File: src/rtl/mem_arbiter_pkg.sv
// Shared types and constants for the instruction/data memory bus arbiter.
package mem_arbiter_pkg;

  // Arbiter sequencing states: a data access always goes before the fetch.
  typedef enum logic [1:0] {
    Idle,
    Data,
    Fetch,
    Done
  } arbiter_state_t;

  // addi x0, x0, 0: what the pipeline sees before any fetch has completed.
  localparam logic [31:0] NOP = 32'h0000_0013;

  // The request latch is sized for the widest supported bus; narrower
  // instances zero-extend into it and use only the low bits.
  localparam int MAX_DATA_SIZE = 64;
  localparam int MAX_SEL_SIZE  = MAX_DATA_SIZE / 8;

  typedef struct packed {
    logic [MAX_DATA_SIZE-1:0] addr;
    logic [MAX_SEL_SIZE-1:0]  sel;
    logic                     we;
    logic [MAX_DATA_SIZE-1:0] wr_data;
  } bus_req_t;

endpackage

File: src/rtl/arbiter_watchdog.sv
// Bus watchdog: counts strobe cycles without acknowledge and flags expiry
// in the cycle where the strobe would otherwise exceed TIMEOUT_CYCLES.
module arbiter_watchdog #(
  parameter int TIMEOUT_CYCLES = 255
) (
  input  logic clk_i,
  input  logic rst_ni,
  input  logic active_i,
  input  logic ack_i,
  output logic expire_o
);

  localparam int            CW     = (TIMEOUT_CYCLES > 1) ? $clog2(TIMEOUT_CYCLES) : 1;
  localparam bit            ENABLE = (TIMEOUT_CYCLES > 0);
  localparam logic [CW-1:0] LAST   = (TIMEOUT_CYCLES > 0) ? CW'(TIMEOUT_CYCLES - 1) : '0;

  logic [CW-1:0] cnt_q, cnt_d;

  // Expiry fires on the last allowed strobe cycle; an ack there wins.
  always_comb begin
    expire_o = ENABLE && active_i && !ack_i && (cnt_q == LAST);
  end

  // Count waiting strobe cycles; any completion or idle bus clears the count.
  always_comb begin
    cnt_d = cnt_q + 1'b1;
    if (!ENABLE || !active_i || ack_i || expire_o) begin
      cnt_d = '0;
    end
  end

  // Counter register.
  always_ff @(posedge clk_i or negedge rst_ni) begin
    if (!rst_ni) begin
      cnt_q <= '0;
    end else begin
      cnt_q <= cnt_d;
    end
  end

endmodule

File: src/rtl/mem_access_arbiter.sv
// Shares one single-ported memory bus between the fetch and load/store ports.
// Handshake: the bus master holds bus_stb with stable addr/sel/we/wr_data
// until a cycle where bus_stb && bus_ack (or the watchdog expires); ack is
// ignored whenever bus_stb is low and may arrive in the first strobe cycle.
module mem_access_arbiter
  import mem_arbiter_pkg::*;
#(
  parameter int DATA_SIZE      = 32,
  parameter int TIMEOUT_CYCLES = 255
) (
  input  logic                   clock,
  input  logic                   reset,
  input  logic                   inst_req,
  input  logic [DATA_SIZE-1:0]   inst_addr,
  output logic [31:0]            inst,
  input  logic                   data_rd_en,
  input  logic                   data_wr_en,
  input  logic [DATA_SIZE/8-1:0] data_byte_en,
  input  logic [DATA_SIZE-1:0]   data_addr,
  input  logic [DATA_SIZE-1:0]   data_wr_data,
  output logic [DATA_SIZE-1:0]   data_rd_data,
  output logic                   mem_busy,
  output logic                   bus_cyc,
  output logic                   bus_stb,
  output logic                   bus_we,
  output logic [DATA_SIZE/8-1:0] bus_sel,
  output logic [DATA_SIZE-1:0]   bus_addr,
  output logic [DATA_SIZE-1:0]   bus_wr_data,
  input  logic [DATA_SIZE-1:0]   bus_rd_data,
  input  logic                   bus_ack,
  output logic                   bus_error
);

  localparam int SEL_W = DATA_SIZE / 8;

  arbiter_state_t         state_q, state_d;
  bus_req_t               req_q, req_d;
  logic                   pend_fetch_q, pend_fetch_d;
  logic [DATA_SIZE-1:0]   fetch_addr_q, fetch_addr_d;
  logic [31:0]            inst_q, inst_d;
  logic [DATA_SIZE-1:0]   rd_data_q, rd_data_d;
  logic                   bus_error_q;

  logic                   xfer_active;
  logic                   expire;
  logic                   xfer_done;
  logic [DATA_SIZE-1:0]   xfer_data;
  logic [31:0]            fetch_word;
  logic                   unused_req;

  // A transfer is on the bus exactly in the Data and Fetch states.
  assign xfer_active = (state_q == Data) || (state_q == Fetch);

  arbiter_watchdog #(
    .TIMEOUT_CYCLES(TIMEOUT_CYCLES)
  ) u_watchdog (
    .clk_i   (clock),
    .rst_ni  (reset),
    .active_i(xfer_active),
    .ack_i   (bus_ack),
    .expire_o(expire)
  );

  // A watchdog abort completes the transfer with all-zero read data.
  assign xfer_done = bus_ack || expire;
  assign xfer_data = bus_ack ? bus_rd_data : '0;

  // On a 64-bit bus the instruction word is picked by address bit 2.
  if (DATA_SIZE == 64) begin : g_word_sel
    assign fetch_word = fetch_addr_q[2] ? xfer_data[63:32] : xfer_data[31:0];
  end else begin : g_word_direct
    assign fetch_word = xfer_data[31:0];
  end

  // Upper latch bits are unused on narrow buses.
  assign unused_req = ^req_q;

  // Next-state, latch updates and combinational bus/freeze outputs.
  always_comb begin
    state_d      = state_q;
    req_d        = req_q;
    pend_fetch_d = pend_fetch_q;
    fetch_addr_d = fetch_addr_q;
    inst_d       = inst_q;
    rd_data_d    = rd_data_q;
    mem_busy     = 1'b0;
    bus_cyc      = 1'b0;
    bus_stb      = 1'b0;
    bus_we       = 1'b0;
    bus_sel      = '0;
    bus_addr     = '0;
    bus_wr_data  = '0;
    case (state_q)
      Idle: begin
        mem_busy = inst_req | data_rd_en | data_wr_en;
        if (data_rd_en || data_wr_en) begin
          req_d.addr    = MAX_DATA_SIZE'(data_addr);
          req_d.sel     = MAX_SEL_SIZE'(data_byte_en);
          req_d.we      = data_wr_en;
          req_d.wr_data = MAX_DATA_SIZE'(data_wr_data);
          pend_fetch_d  = inst_req;
          state_d       = Data;
        end else if (inst_req) begin
          fetch_addr_d = inst_addr;
          state_d      = Fetch;
        end
      end
      Data: begin
        mem_busy    = 1'b1;
        bus_cyc     = 1'b1;
        bus_stb     = 1'b1;
        bus_we      = req_q.we;
        bus_sel     = req_q.sel[SEL_W-1:0];
        bus_addr    = req_q.addr[DATA_SIZE-1:0];
        bus_wr_data = req_q.wr_data[DATA_SIZE-1:0];
        if (xfer_done) begin
          if (!req_q.we) begin
            rd_data_d = xfer_data;
          end
          if (pend_fetch_q) begin
            fetch_addr_d = inst_addr;
            state_d      = Fetch;
          end else begin
            state_d = Done;
          end
        end
      end
      Fetch: begin
        mem_busy = 1'b1;
        bus_cyc  = 1'b1;
        bus_stb  = 1'b1;
        bus_sel  = '1;
        bus_addr = fetch_addr_q;
        if (xfer_done) begin
          inst_d  = fetch_word;
          state_d = Done;
        end
      end
      Done: begin
        state_d = Idle;
      end
      default: begin
        state_d = Idle;
      end
    endcase
  end

  // State, request latches and holding registers.
  always_ff @(posedge clock or negedge reset) begin
    if (!reset) begin
      state_q      <= Idle;
      req_q        <= '0;
      pend_fetch_q <= 1'b0;
      fetch_addr_q <= '0;
      inst_q       <= NOP;
      rd_data_q    <= '0;
      bus_error_q  <= 1'b0;
    end else begin
      state_q      <= state_d;
      req_q        <= req_d;
      pend_fetch_q <= pend_fetch_d;
      fetch_addr_q <= fetch_addr_d;
      inst_q       <= inst_d;
      rd_data_q    <= rd_data_d;
      bus_error_q  <= expire;
    end
  end

  assign inst         = inst_q;
  assign data_rd_data = rd_data_q;
  assign bus_error    = bus_error_q;

  // A simultaneous load and store request is a requester bug; the store wins.
  assert property (@(posedge clock) disable iff (!reset)
    (state_q == Idle) |-> !(data_rd_en && data_wr_en));

endmodule

File: config.mk
export PLATFORM = ihp-sg13g2
export DESIGN_NAME = mem_access_arbiter
export DESIGN_NICKNAME = d
export VERILOG_FILES = /design/src/rtl/mem_arbiter_pkg.sv /design/src/rtl/arbiter_watchdog.sv /design/src/rtl/mem_access_arbiter.sv
export SDC_FILE = /design/constraint.sdc
export NUM_CORES = 1
export LEC_CHECK = 0
export ABC_CLOCK_PERIOD_IN_PS = 1690
export BUFFER_PORTS_ARGS = -buffer_cell sg13g2_buf_2
export CAP_MARGIN = 40
export CORE_MARGIN = 20
export CORE_UTILIZATION = 50
export DETAILED_ROUTE_END_ITERATION = 16
export GPL_TIMING_DRIVEN = 0
export PLACE_DENSITY = 0.87
export SLEW_MARGIN = 5
export SYNTH_ARGS = -nofsm -noshare
export SYNTH_HDL_FRONTEND = slang
export SYNTH_SLANG_ARGS = --single-unit
File: constraint.sdc
create_clock -name clock -period 1.69 [get_ports clock]
set_input_delay 0.338 -clock clock [delete_from_list [all_inputs] [get_ports clock]]
set_output_delay 0.338 -clock clock [all_outputs]
set_load 0.02 [all_outputs]
==> summary.txt, run 1 <==
Critical path
  • CP dominant cell by count: sg13g2_buf_8
  • Type of the worst setup path: flip-flop to output port
  • Worst r2r dst: data_rd_data[30]$_DFFE_PN0P_
  • Highest-delay cell along the critical path: sg13g2_dfrbpq_2
  • FF-to-FF path depth: 9
  • Maximum fanout along the worst path: 8
  • Sort of element at the end of the critical path: output port
  • Maximum cell stage delay along the critical path: 0.19 ns
  • CP startpoint kind: flip-flop
  • Internal reg-to-reg setup slack: around 0.070 ns
  • Data arrival time of the critical path: 1.33 ns
  • Start point of the critical path: state_q[0]$_DFFE_PN0P_
  • Required time of the critical path: 1.35 ns
  • R2R Path Start: state_q[1]$_DFFE_PN0P_
  • Endpoint of the most critical setup path: bus_addr[10]
  • CP cell instances: buf_8, buf_2, nor2b_1, buf_4, buf_8, buf_8, a22oi_1, inv_1, buf_2

Die
  • Die boundary height: roughly 210 um
  • Initial core utilization: 0.5140
  • Number of I/O pins: between 200 and 300
  • Total core area: 26,990 um^2
  • Tap cell count: 0
  • Area of the die: 42,680 um^2
  • Placement Rows: 43
  • Die Wd: 206.6 um

Yosys
  • Number of warnings reported in the yosys synthesis log: 1
  • Top_reg_cell synth: sg13g2_dfrbpq_1
  • Cell count after synthesis: 678
  • Post-Syn Nets: 816
  • Portion of the post-synthesis area used by sequential elements: 0.6250
  • Distinct cell type count after synthesis: 26
  • Mean cell area of the mapped netlist: 20.46 um^2
  • Complex-gate fraction of the synthesized area: 0.07994
  • Synthesized-area fraction occupied by and/or/nand/nor cells: 0.08017
  • Dominant combinational cell family by area after synthesis: multiplexers
  • Xor and xnor area share after synthesis: 0.007324
  • Post-Synthesis Cell Area: roughly 14,000 um^2
  • Fraction of synthesized area in multiplexers: 0.1321
  • Post-synthesis register bit count: 177

Finish
  • Final net count: 1,214
  • Area growth from synthesis to layout: 37.40%
  • Final cell utilization of the core: 0.7062
  • Ratio of cells with drive above 1 in the final layout: 0.3572
  • Diode count: 0
  • Count of fill cells added during filler insertion: 1,120

Detailed routing
  • Via density per instance: 5.641
  • Average routed wire per standard cell: 32.02 um
  • Iteration-0 DRC Markers: roughly 320
  • Routed via count: 6,143
  • Total iterations of the first detailed-routing run: 5
  • Number of nets with antenna violations after detailed routing: 0
  • Drt total wl: 34,870 um
  • DRC violations left: 0

Clock network
  • Number of H-tree levels: 5
  • Source-to-sink clock delay at the later pin of the worst-skew pair: 0.37 ns
  • Clock Sink Count: 177
  • Number of hold buffers added after cts: 0
  • CTS tree: done
  • Buffers from clock root to sink, at most: 3
  • CTS Buf Count: 49
  • Clock-pin transition on the worst setup and hold timing paths: around 0.030 ns
  • Cell at the root of the clock tree: sg13g2_buf_8

STA
  • Final clock skew: 0.006127 ns
  • Number of pins with negative max-slew slack in the final report: 0
  • Setup repair after global routing missed its margin: yes
  • Relative slew slack: 0.8979
  • Fin crit share: 0.9870
  • Worst Max-Slew Pin Slew: around 0.26 ns
  • Peak clock frequency supported by timing: 0.5995 GHz
  • Total of endpoints with negative setup slack in the final report: 0
  • Hold Violations, Final: 0
  • Fin crit period: 1.668 ns
  • Max-fanout violation count: 1

Run
  • MaxCap Viol Count: 0

Pwr
  • Total design power: 19,420 uW
  • Worst supply voltage drop on vdd: 8.185 mV
  • Static power due to leakage: 0.6811 uW
  • Total power per unit cell area: roughly 1000 nW/um^2

Place
  • Placer congestion estimate: 0.6153
  • Count of input and output buffers: 273
  • HPWL reported at the end of detailed placement: 27,130 um

Run status
  • Run status: finished with violations
  • Violations in the final reports: max-fanout violations

GRT
  • Vias in the first global route: between 6,000 and 7,000
  • GRT Resource Usage Total: 0.1050
  • Total gr overflow: 0
  • Number of antenna violations at the first check in global routing: 0
  • Wire length of the first global-routing pass: 49,450 um
  • Pin count of the biggest net entering global routing: 17

Min path
  • Type of the tightest min-delay check: input pin to flip-flop
## synth_stat cells (3+ instances only)
library cell     count  area (um^2)
sg13g2_nand2b_1      3        27.22
sg13g2_buf_8         6        141.5
sg13g2_a21o_1        5        63.50
sg13g2_xor2_1        5        72.58
sg13g2_buf_2        17        154.2
sg13g2_dfrbpq_1    177         8671
sg13g2_nand2_1      67        486.3
sg13g2_and2_1       37        335.7
sg13g2_buf_4         6        87.09
sg13g2_a22oi_1      38        412.2
sg13g2_nor3_1        3        27.22
sg13g2_buf_1        15        108.9
sg13g2_mux2_1      101         1833
sg13g2_inv_1       102        555.2
sg13g2_nor2_1       12        87.09
sg13g2_o21ai_1      64        580.6
sg13g2_nand4_1       3        32.66
sg13g2_nor2b_1       5        45.36
## critical path: cells and delay by family (launching register included)
family                 cells  cell delay [ns]
buffers and inverters      7             0.61
AO/OA/AOI/OAI              1             0.10
AND/OR/NAND/NOR            1             0.06
flip-flops                 1             0.19
## kinds of logic (layout without fill, tap and decap cells)
| logic type | Yosys count | count (layout) |
|---|---|---|
| flip-flops | 177 | 177 |
| buffers and inverters | 146 | 557 |
| AND/OR/NAND/NOR | 136 | 136 |
| AO/OA/AOI/OAI | 111 | 111 |
| multiplexers | 101 | 101 |
| XOR/XNOR | 7 | 7 |
## placed cells by master (no fill, tap or decap), types with 3 or more instances in the layout
cell type	instances
sg13g2_nor2_1	12
sg13g2_nand2_1	67
sg13g2_a22oi_1	38
sg13g2_buf_1	61
sg13g2_o21ai_1	64
sg13g2_xor2_1	5
sg13g2_nand2b_1	3
sg13g2_a21o_1	5
sg13g2_buf_4	9
sg13g2_buf_16	20
sg13g2_mux2_1	101
sg13g2_buf_8	64
sg13g2_and2_1	35
sg13g2_inv_1	115
sg13g2_buf_2	286
sg13g2_dfrbpq_1	175
sg13g2_nand4_1	3
sg13g2_nor2b_1	4
sg13g2_nor3_1	3
## through the flow
step | setup WS (ns) | area [um^2] | std cells | setup TNS [ns] | hold slack, ns
5_1_grt | -0.05564 | 19060 | 1089 | -0.5033 | 0.1116
2_1_floorplan | 0.4142 | 13870 | 678 | 0 | 0.2979
6_report | 0.02195 | 19060 | 1089 | 0 | 0.1361
3_5_place_dp | -0.1514 | 16830 | 1017 | -1.154 | 0.2877
3_3_place_gp | -0.9969 | 16350 | 951 | -164.08 | 0.2855
4_1_cts | -0.03422 | 18800 | 1081 | -0.2253 | 0.1105
## cell type report
type	instances	area, um^2	area share
buffer	42	638.7	0.03350
timing repair buffer	349	3442	0.1805
inverter	102	558.8	0.02931
sequential	177	8675	0.4550
multi-input combinational	355	4164	0.2184
clock inverter	15	81.65	0.004283
clock buffer	49	1504	0.07890
## worst min path at each step
| stage | endpoint | slack [ns] | from | cells after the start |
|---|---|---|---|---|
| floorplan | req_q[0]$_DFFE_PN0P_ | 0.30 | req_q[0]$_DFFE_PN0P_ | 1 |
| global placement | data_rd_data[31]$_DFFE_PN0P_ | 0.29 | data_rd_data[31]$_DFFE_PN0P_ | 2 |
| detailed placement | inst[21]$_DFFE_PN0P_ | 0.29 | inst[21]$_DFFE_PN0P_ | 2 |
| CTS | inst[8]$_DFFE_PN0P_ | 0.11 | bus_rd_data[8] | 3 |
| global route | inst[8]$_DFFE_PN0P_ | 0.11 | bus_rd_data[8] | 3 |
| finish | inst[8]$_DFFE_PN0P_ | 0.14 | bus_rd_data[8] | 3 |
## state kept, by name (all words and copies together) (netlist names)
register          count
u_watchdog.cnt_q      8
state_q               2
fetch_addr_q         32
req_q                69
bus_error             1
pend_fetch_q          1
data_rd_data         32
inst                 32
## power breakdown
group	switching, uW	internal (uW)
logic	3080	3160
registers	663	8340
clock network	1340	2830
total	5080	14300
## per-layer routing
layer | vias to the layer above | wire [um] | track usage
Metal1 | 3185 | - | -
Metal2 | 2789 | 17380 | 0.2461
Metal3 | 169 | 16310 | 0.1782
Metal4 | 0 | 1168 | 0.003261
Metal5 | - | 0 | 0
## timing repair
item / in CTS / in global routing
gates resized for setup: 58 / 28
setup endpoints to repair: 78 / 94
pin swaps: 0 / 6
setup buffers: 1 / 9
Power figures use the tool's default switching activity.
==> inputs of run 2 (changes only) <==
==> constraint.sdc (replaced) <==
create_clock -name clock -period 1.69 [get_ports clock]
set_input_delay 0.2535 -clock clock [delete_from_list [all_inputs] [get_ports clock]]
set_output_delay 0.2535 -clock clock [all_outputs]
set_load 0.02 [all_outputs]
==> run 2 against run 1 <==
  * The run still ends with max-fanout violations unresolved
  * Hold slack got worse by 0.086 ns
  * Clock skew about the same
  * Flip-flop and latch count unchanged
  * Sequential share of layout area increased by 0.70 points
  * Routed wire length decreased by 0.92%
  * Die area unchanged
  * Fmax increased by 3.5%
  * Via count decreased by 0.28%
  * Core utilization decreased by 1.1 points
==> summary.txt, run 2 (synthesized netlist as in run 1, its figures left out) <==
Run status
  • Run status: finished with violations (unchanged)
  • Violations in the final reports: max-fanout violations (unchanged)

Finish
  • Final cell utilization of the core: 0.6955 (was 0.7062)
  • Area growth from synthesis to layout: 35.31% (was 37.40%)
  • Most frequent standard cell in the layout excluding fill and tap cells: sg13g2_buf_2 (unchanged)
  • Area of all placed cells without fillers: 18,770 um^2 (was 19,060 um^2)
  • Commonest non-fill, non-tap cells in the layout: sg13g2_buf_2, sg13g2_dfrbpq_1, sg13g2_inv_1 (unchanged)
  • Final net count: 1,206 (was 1,214)
  • Diode count: 0 (unchanged)
  • Largest register FFs: 69 (unchanged)
  • Count of fill cells added during filler insertion: 1,153 (was 1,120)
  • Biggest register: req_q (unchanged)
  • Ratio of cells with drive above 1 in the final layout: 0.3580 (was 0.3572)

STA
  • Fin crit period: 1.612 ns (was 1.668 ns)
  • Final worst-path setup slack: 0.07770 ns (was 0.02195 ns)
  • Hold slack final: 0.05058 ns (was 0.1361 ns)
  • Number of pins with negative max-slew slack in the final report: 0 (unchanged)
  • Max-fanout violation count: 1 (unchanged)
  • Fin crit share: 0.9540 (was 0.9870)
  • Peak clock frequency supported by timing: 0.6202 GHz (was 0.5995 GHz)
  • Hold Violations, Final: 0 (unchanged)
  • Relative slew slack: 0.8981 (was 0.8979)
  • Worst Max-Slew Pin Slew: 0.2556 ns (was 0.2560 ns)
  • Total of endpoints with negative setup slack in the final report: 0 (unchanged)
  • Final clock skew: 0.006337 ns (was 0.006127 ns)

Pwr
  • Worst supply voltage drop on vdd: 8.963 mV (was 8.185 mV)
  • Total power per unit cell area: 1017 nW/um^2 (was 1019 nW/um^2)
  • Switching power of the nets: 5037 uW (was 5082 uW)
  • Clk pwr share: 0.219 (was 0.215)
  • Internal power: 14,060 uW (was 14,340 uW)
  • Total design power: 19,100 uW (was 19,420 uW)
  • Static power due to leakage: 0.6878 uW (was 0.6811 uW)
  • Sequential share of power: 0.472 (was 0.464)
  • Logic gate share of total power: 0.309 (was 0.321)
  • Switching power share of the total: 0.2638 (was 0.2617)

Clock network
  • Clock-pin transition on the worst setup and hold timing paths: 0.03 ns (about the same)
  • Clock Sink Count: 177 (unchanged)
  • Buffers from clock root to sink, at most: 3 (unchanged)
  • CTS Buf Count: 49 (unchanged)
  • Number of H-tree levels: 5 (unchanged)
  • Cell at the root of the clock tree: sg13g2_buf_8 (unchanged)
  • CTS tree: done (unchanged)
  • Source-to-sink clock delay at the later pin of the worst-skew pair: 0.37 ns (about the same)
  • Number of hold buffers added after cts: 0 (unchanged)

Detailed routing
  • Average routed wire per standard cell: 31.95 um (was 32.02 um)
  • Total iterations of the first detailed-routing run: 4 (was 5)
  • DRC violations left: 0 (unchanged)
  • Number of nets with antenna violations after detailed routing: 0 (unchanged)
  • Iteration-0 DRC Markers: 291 (was 316)
  • Via density per instance: 5.667 (was 5.641)
  • Routed via count: 6,126 (was 6,143)
  • Drt total wl: 34,540 um (was 34,870 um)

GRT
  • GRT Resource Usage Total: 0.1042 (was 0.1050)
  • Wire length of the first global-routing pass: 49,050 um (was 49,450 um)
  • Number of antenna violations at the first check in global routing: 0 (unchanged)
  • Pin count of the biggest net entering global routing: 17 (unchanged)
  • Total gr overflow: 0 (unchanged)
  • Vias in the first global route: 6,436 (was 6,461)

Place
  • Placer congestion estimate: 0.6153 (unchanged)
  • Cell Area, Placed: 16,830 um^2 (unchanged)
  • Place WS: -0.06695 ns (was -0.1514 ns)
  • HPWL reported at the end of detailed placement: 27,130 um (unchanged)
  • Count of input and output buffers: 273 (unchanged)

Min path
  • Type of the tightest min-delay check: input pin to flip-flop (unchanged)
  • Endpoint of the worst hold path: inst[8]$_DFFE_PN0P_ (unchanged)
  • Min-Delay Path Depth: 3 (unchanged)
  • Worst hold start: bus_rd_data[8] (unchanged)

Critical path
  • Sort of element at the end of the critical path: output port (unchanged)
  • FF-to-FF path depth: 9 (unchanged)
  • Type of the worst setup path: flip-flop to output port (unchanged)
  • Required time of the critical path: 1.44 ns (was 1.35 ns)
  • Data arrival time of the critical path: 1.36 ns (was 1.33 ns)
  • Internal reg-to-reg setup slack: 0.12 ns (was 0.07 ns)
  • Worst r2r dst: data_rd_data[30]$_DFFE_PN0P_ (unchanged)
  • R2R Path Start: state_q[1]$_DFFE_PN0P_ (unchanged)
  • Maximum fanout along the worst path: 8 (unchanged)
  • CP startpoint kind: flip-flop (unchanged)

Run
  • MaxCap Viol Count: 0 (unchanged)

Die
  • Die boundary height: 206.6 um (unchanged)
  • Initial core utilization: 0.5140 (unchanged)
  • Total core area: 26,990 um^2 (unchanged)
  • Number of I/O pins: 275 (unchanged)
  • Tap cell count: 0 (unchanged)
  • Die Wd: 206.6 um (unchanged)
  • Placement Rows: 43 (unchanged)
  • Area of the die: 42,680 um^2 (unchanged)
## run 2: cell types whose count changed in the layout (fill, tap and decap cells not counted), sizes merged
cell,change
buf,-8
## run 2: routing by layer
metal | share of wire | routed length [um] | global-route usage | up-vias
Metal1 | - | - | - | 3161
Metal2 | 0.50 | 17290 | 0.2430 | 2814
Metal3 | 0.47 | 16360 | 0.1776 | 149
Metal4 | 0.026 | 889 | 0.003261 | 2
Metal5 | 0.00014 | 5 | 0 | -
## run 2: worst max path at each step
| stage | from | to | slack [ns] |
|---|---|---|---|
| 6_report | state_q[0]$_DFFE_PN0P_ | bus_wr_data[26] | 0.08 |
| 5_1_grt | state_q[1]$_DFFE_PN0P_ | bus_addr[4] | -0.001 |
| 4_1_cts | state_q[1]$_DFFE_PN0P_ | bus_addr[28] | 0.003 |
| 3_5_place_dp | state_q[0]$_DFFE_PN0P_ | bus_wr_data[26] | -0.07 |
| 3_3_place_gp | reset | inst[28]$_DFFE_PN0P_ | -0.91 |
| 2_1_floorplan | u_watchdog.cnt_q[1]$_DFF_PN0_ | data_rd_data[10]$_DFFE_PN0P_ | 0.49 |
## run 2: timing repair
| item | CTS | global route |
|---|---|---|
| setup endpoints to repair | 69 | 94 |
| setup buffers | 1 | 1 |
| resized for setup | 41 | 25 |
## run 2: power by group through the flow
stage	combinational (uW)	clock, uW	sequential (uW)
6_report	5910	4180	9010
4_1_cts	5740	4210	8980
5_1_grt	6320	4390	9140
3_3_place_gp	5130	0	8970
2_1_floorplan	2950	0	9170
3_5_place_dp	5460	0	8990
## run 2: through the flow
stage | setup TNS (ns) | instances
2_1_floorplan | 0 | 678
3_3_place_gp | -149.12 | 951
3_5_place_dp | -0.4776 | 1017
4_1_cts | 0 | 1082
5_1_grt | -0.001384 | 1081
6_report | 0 | 1081
## run 2: critical path, stage by stage, from the launching register on
cell	delay, ns
sg13g2_dfrbpq_2	0.19
sg13g2_buf_8	0.08
sg13g2_nor2b_2	0.11
sg13g2_buf_8	0.10
sg13g2_buf_8	0.07
sg13g2_buf_8	0.08
sg13g2_buf_8	0.08
sg13g2_buf_8	0.07
sg13g2_and2_2	0.11
sg13g2_buf_8	0.08
## run 2: area by class of cell
type                            instances  area, um^2  share of cell area
Buffer                                 42       544.3             0.02899
Multi-Input combinational cell        355        4169              0.2221
Clock buffer                           49        1504             0.08012
Inverter                              102       558.8             0.02977
Sequential cell                       177        8675              0.4621
Clock inverter                         15       81.65            0.004349
Timing Repair Buffer                  341        3241              0.1726
==> inputs of run 3 (changes only) <==
SETUP_SLACK_MARGIN = 0.2   (was not set)
==> run 3 against run 2 <==
  * Critical path type unchanged
  * Flip-flop and latch count stayed put
  * Clock skew increased by 0.00087 ns
  * Final cell count is 1.7% higher
  * Via count rose by 4.8%
  * Clock power about the same
  * The flow still finishes with violations (max-fanout violations)
  * Critical path depth stayed put
  * Final area is 7.0% higher
==> summary.txt, run 3 (synthesized netlist as in run 1, its figures left out) <==
STA
  • Number of pins with negative max-slew slack in the final report: 0 (unchanged)
  • Final clock skew: 0.007211 ns (was 0.006337 ns)
  • Total of endpoints with negative setup slack in the final report: 0 (unchanged)
  • Worst Max-Slew Pin Slew: 0.2595 ns (was 0.2556 ns)
  • Setup repair after global routing missed its margin: yes
  • Fin crit share: 0.9713 (was 0.9540)
  • Relative slew slack: 0.8965 (was 0.8981)
  • Hold Violations, Final: 0 (unchanged)
  • Fin crit period: 1.641 ns (was 1.612 ns)
  • Peak clock frequency supported by timing: 0.6092 GHz (was 0.6202 GHz)
  • Final worst-path setup slack: 0.04856 ns (was 0.07770 ns)
  • Max-fanout violation count: 1 (unchanged)

Critical path
  • Type of the worst setup path: flip-flop to output port (unchanged)
  • Required time of the critical path: 1.44 ns (about the same)
  • Maximum cell stage delay along the critical path: 0.17 ns (was 0.19 ns)
  • FF-to-FF path depth: 9 (unchanged)
  • Worst r2r dst: req_q[83]$_DFFE_PN0P_ (was data_rd_data[30]$_DFFE_PN0P_)
  • Maximum fanout along the worst path: 8 (unchanged)
  • Internal reg-to-reg setup slack: 0.24 ns (was 0.12 ns)
  • CP Buf/Inv Count: 7 (unchanged)
  • Family of cells with the greatest summed delay on the critical path: buffers and inverters (unchanged)
  • CP dominant cell by count: sg13g2_buf_8 (unchanged)
  • Sort of element at the end of the critical path: output port (unchanged)
  • Data arrival time of the critical path: 1.39 ns (was 1.36 ns)
  • Highest-delay cell along the critical path: sg13g2_dfrbpq_1 (was sg13g2_dfrbpq_2)
  • R2R Path Start: state_q[0]$_DFFE_PN0P_ (was state_q[1]$_DFFE_PN0P_)
  • CP cell instances: buf_2, buf_8, nor2b_2, buf_8, buf_2, buf_8, a22oi_1, inv_2, buf_8 (was buf_8, nor2b_2, buf_8, buf_8, buf_8, buf_8, buf_8, and2_2, buf_8)
  • CP startpoint kind: flip-flop (unchanged)

Min path
  • Endpoint of the worst hold path: inst[8]$_DFFE_PN0P_ (unchanged)
  • Type of the tightest min-delay check: input pin to flip-flop (unchanged)
  • Worst hold start: bus_rd_data[8] (unchanged)
  • Min-Delay Path Depth: 3 (unchanged)

Pwr
  • Total power per unit cell area: 1033 nW/um^2 (was 1017 nW/um^2)
  • Worst supply voltage drop on vdd: 8.643 mV (was 8.963 mV)
  • Static power due to leakage: 0.6616 uW (was 0.6878 uW)

Die
  • Number of I/O pins: 275 (unchanged)
  • Tap cell count: 0 (unchanged)
  • Placement Rows: 43 (unchanged)
  • Initial core utilization: 0.5140 (unchanged)
  • Die Wd: 206.6 um (unchanged)
  • Die boundary height: 206.6 um (unchanged)
  • Area of the die: 42,680 um^2 (unchanged)
  • Total core area: 26,990 um^2 (unchanged)

GRT
  • Vias in the first global route: 6,564 (was 6,436)
  • Wire length of the first global-routing pass: 51,110 um (was 49,050 um)
  • GRT Resource Usage Total: 0.1087 (was 0.1042)
  • Total gr overflow: 0 (unchanged)
  • Number of antenna violations at the first check in global routing: 0 (unchanged)
  • Pin count of the biggest net entering global routing: 17 (unchanged)

Detailed routing
  • Number of nets with antenna violations after detailed routing: 0 (unchanged)
  • DRC violations left: 0 (unchanged)
  • Total iterations of the first detailed-routing run: 4 (unchanged)
  • Drt total wl: 36,890 um (was 34,540 um)
  • Iteration-0 DRC Markers: 315 (was 291)
  • Routed via count: 6,421 (was 6,126)
  • Via density per instance: 5.843 (was 5.667)
  • Average routed wire per standard cell: 33.57 um (was 31.95 um)

Place
  • HPWL reported at the end of detailed placement: 27,130 um (unchanged)
  • Place WS: -0.06695 ns (unchanged)
  • Count of input and output buffers: 273 (unchanged)
  • Number of instances in the placed design: 1,017 (unchanged)
  • Placer congestion estimate: 0.6153 (unchanged)

Run status
  • Violations in the final reports: max-fanout violations (unchanged)
  • Run status: finished with violations (unchanged)

Finish
  • Final net count: 1,224 (was 1,206)
  • Largest register FFs: 69 (unchanged)
  • Count of fill cells added during filler insertion: 998 (was 1,153)
  • Area growth from synthesis to layout: 44.84% (was 35.31%)
  • Diode count: 0 (unchanged)
  • Multi-input gate area in the final layout: 4202 um^2 (was 4169 um^2)
  • Sequential cell area: 8673 um^2 (was 8675 um^2)
  • Commonest non-fill, non-tap cells in the layout: sg13g2_buf_2, sg13g2_dfrbpq_1, sg13g2_inv_1 (unchanged)
  • Ratio of cells with drive above 1 in the final layout: 0.3840 (was 0.3580)
  • Biggest register: req_q (unchanged)
  • Non-filler instance count after layout: 1,099 (was 1,081)
  • Most frequent standard cell in the layout excluding fill and tap cells: sg13g2_buf_2 (unchanged)

Clock network
  • Number of H-tree levels: 5 (unchanged)
  • CTS Buf Count: 49 (unchanged)
  • Number of hold buffers added after cts: 0 (unchanged)
  • Source-to-sink clock delay at the later pin of the worst-skew pair: 0.37 ns (about the same)
  • Cell at the root of the clock tree: sg13g2_buf_8 (unchanged)
  • CTS tree: done (unchanged)
  • Buffers from clock root to sink, at most: 3 (unchanged)
  • Clock-pin transition on the worst setup and hold timing paths: 0.03 ns (about the same)
  • Clock Sink Count: 177 (unchanged)

Run
  • MaxCap Viol Count: 0 (unchanged)
-- run 3: area by class of cell --
| cell class | instances | share of cell area |
|---|---|---|
| sequential | 177 | 0.4316 |
| timing repair buffer | 357 | 0.2163 |
| multi-input combinational | 355 | 0.2091 |
| clock buffer | 49 | 0.07485 |
| buffer | 44 | 0.03611 |
| inverter | 102 | 0.02799 |
| clock inverter | 15 | 0.004063 |
-- run 3: worst reg2reg max path, stage by stage (launching register included) --
cell and delay, ns:
sg13g2_dfrbpq_1 0.17, sg13g2_buf_2 0.08, sg13g2_buf_8 0.08, sg13g2_buf_2 0.08
sg13g2_nor2_1 0.11, sg13g2_nor2b_1 0.12, sg13g2_buf_2 0.14, sg13g2_buf_2 0.13
sg13g2_buf_2 0.19, sg13g2_mux2_1 0.22
-- run 3: metrics by stage --
step | instance area (um^2) | util | hold slack (ns) | setup TNS [ns] | power (uW)
final | 20100 | 0.7445 | 0.05169 | 0 | 20760
after global routing | 20100 | 0.7445 | 0.02861 | -0.3280 | 21500
after CTS | 19430 | 0.7196 | 0.02605 | 0 | 19830
after detailed placement | 16830 | 0.6235 | 0.2877 | -0.4776 | 14450
after global placement | 16350 | 0.6057 | 0.2855 | -149.12 | 14100
after floorplan | 13870 | - | 0.2979 | 0 | 12120
-- run 3: how the worst max path moves through the flow --
stage | startpoint | cells after the start | end
2_1_floorplan | u_watchdog.cnt_q[1]$_DFF_PN0_ | 6 | data_rd_data[10]$_DFFE_PN0P_
3_3_place_gp | reset | 1 | inst[28]$_DFFE_PN0P_
3_5_place_dp | state_q[0]$_DFFE_PN0P_ | 10 | bus_wr_data[26]
4_1_cts | state_q[0]$_DFFE_PN0P_ | 10 | bus_wr_data[26]
5_1_grt | state_q[0]$_DFFE_PN0P_ | 10 | bus_addr[13]
6_report | state_q[0]$_DFFE_PN0P_ | 9 | bus_addr[10]
-- run 3: repair_timing --
item,4_1_cts,5_1_grt
setup buffers,13,5
gates resized for setup,107,67
pin swaps,12,14
endpoints found under the setup margin,185,176
hold endpoints to repair,0,0
-- run 3: metal layers --
layer	global-route usage	up-vias	wire, um	part of all wire
Metal1	-	3204	-	-
Metal2	0.2613	3017	18700	0.51
Metal3	0.1808	200	16880	0.46
Metal4	0.001367	0	1316	0.036
Metal5	0	-	0	0
-- run 3: where the power goes --
group / internal (uW) / total (uW) / switching [uW]
registers: 8340 / 9030 / 688
logic: 4160 / 7540 / 3380
clock network: 2830 / 4190 / 1360
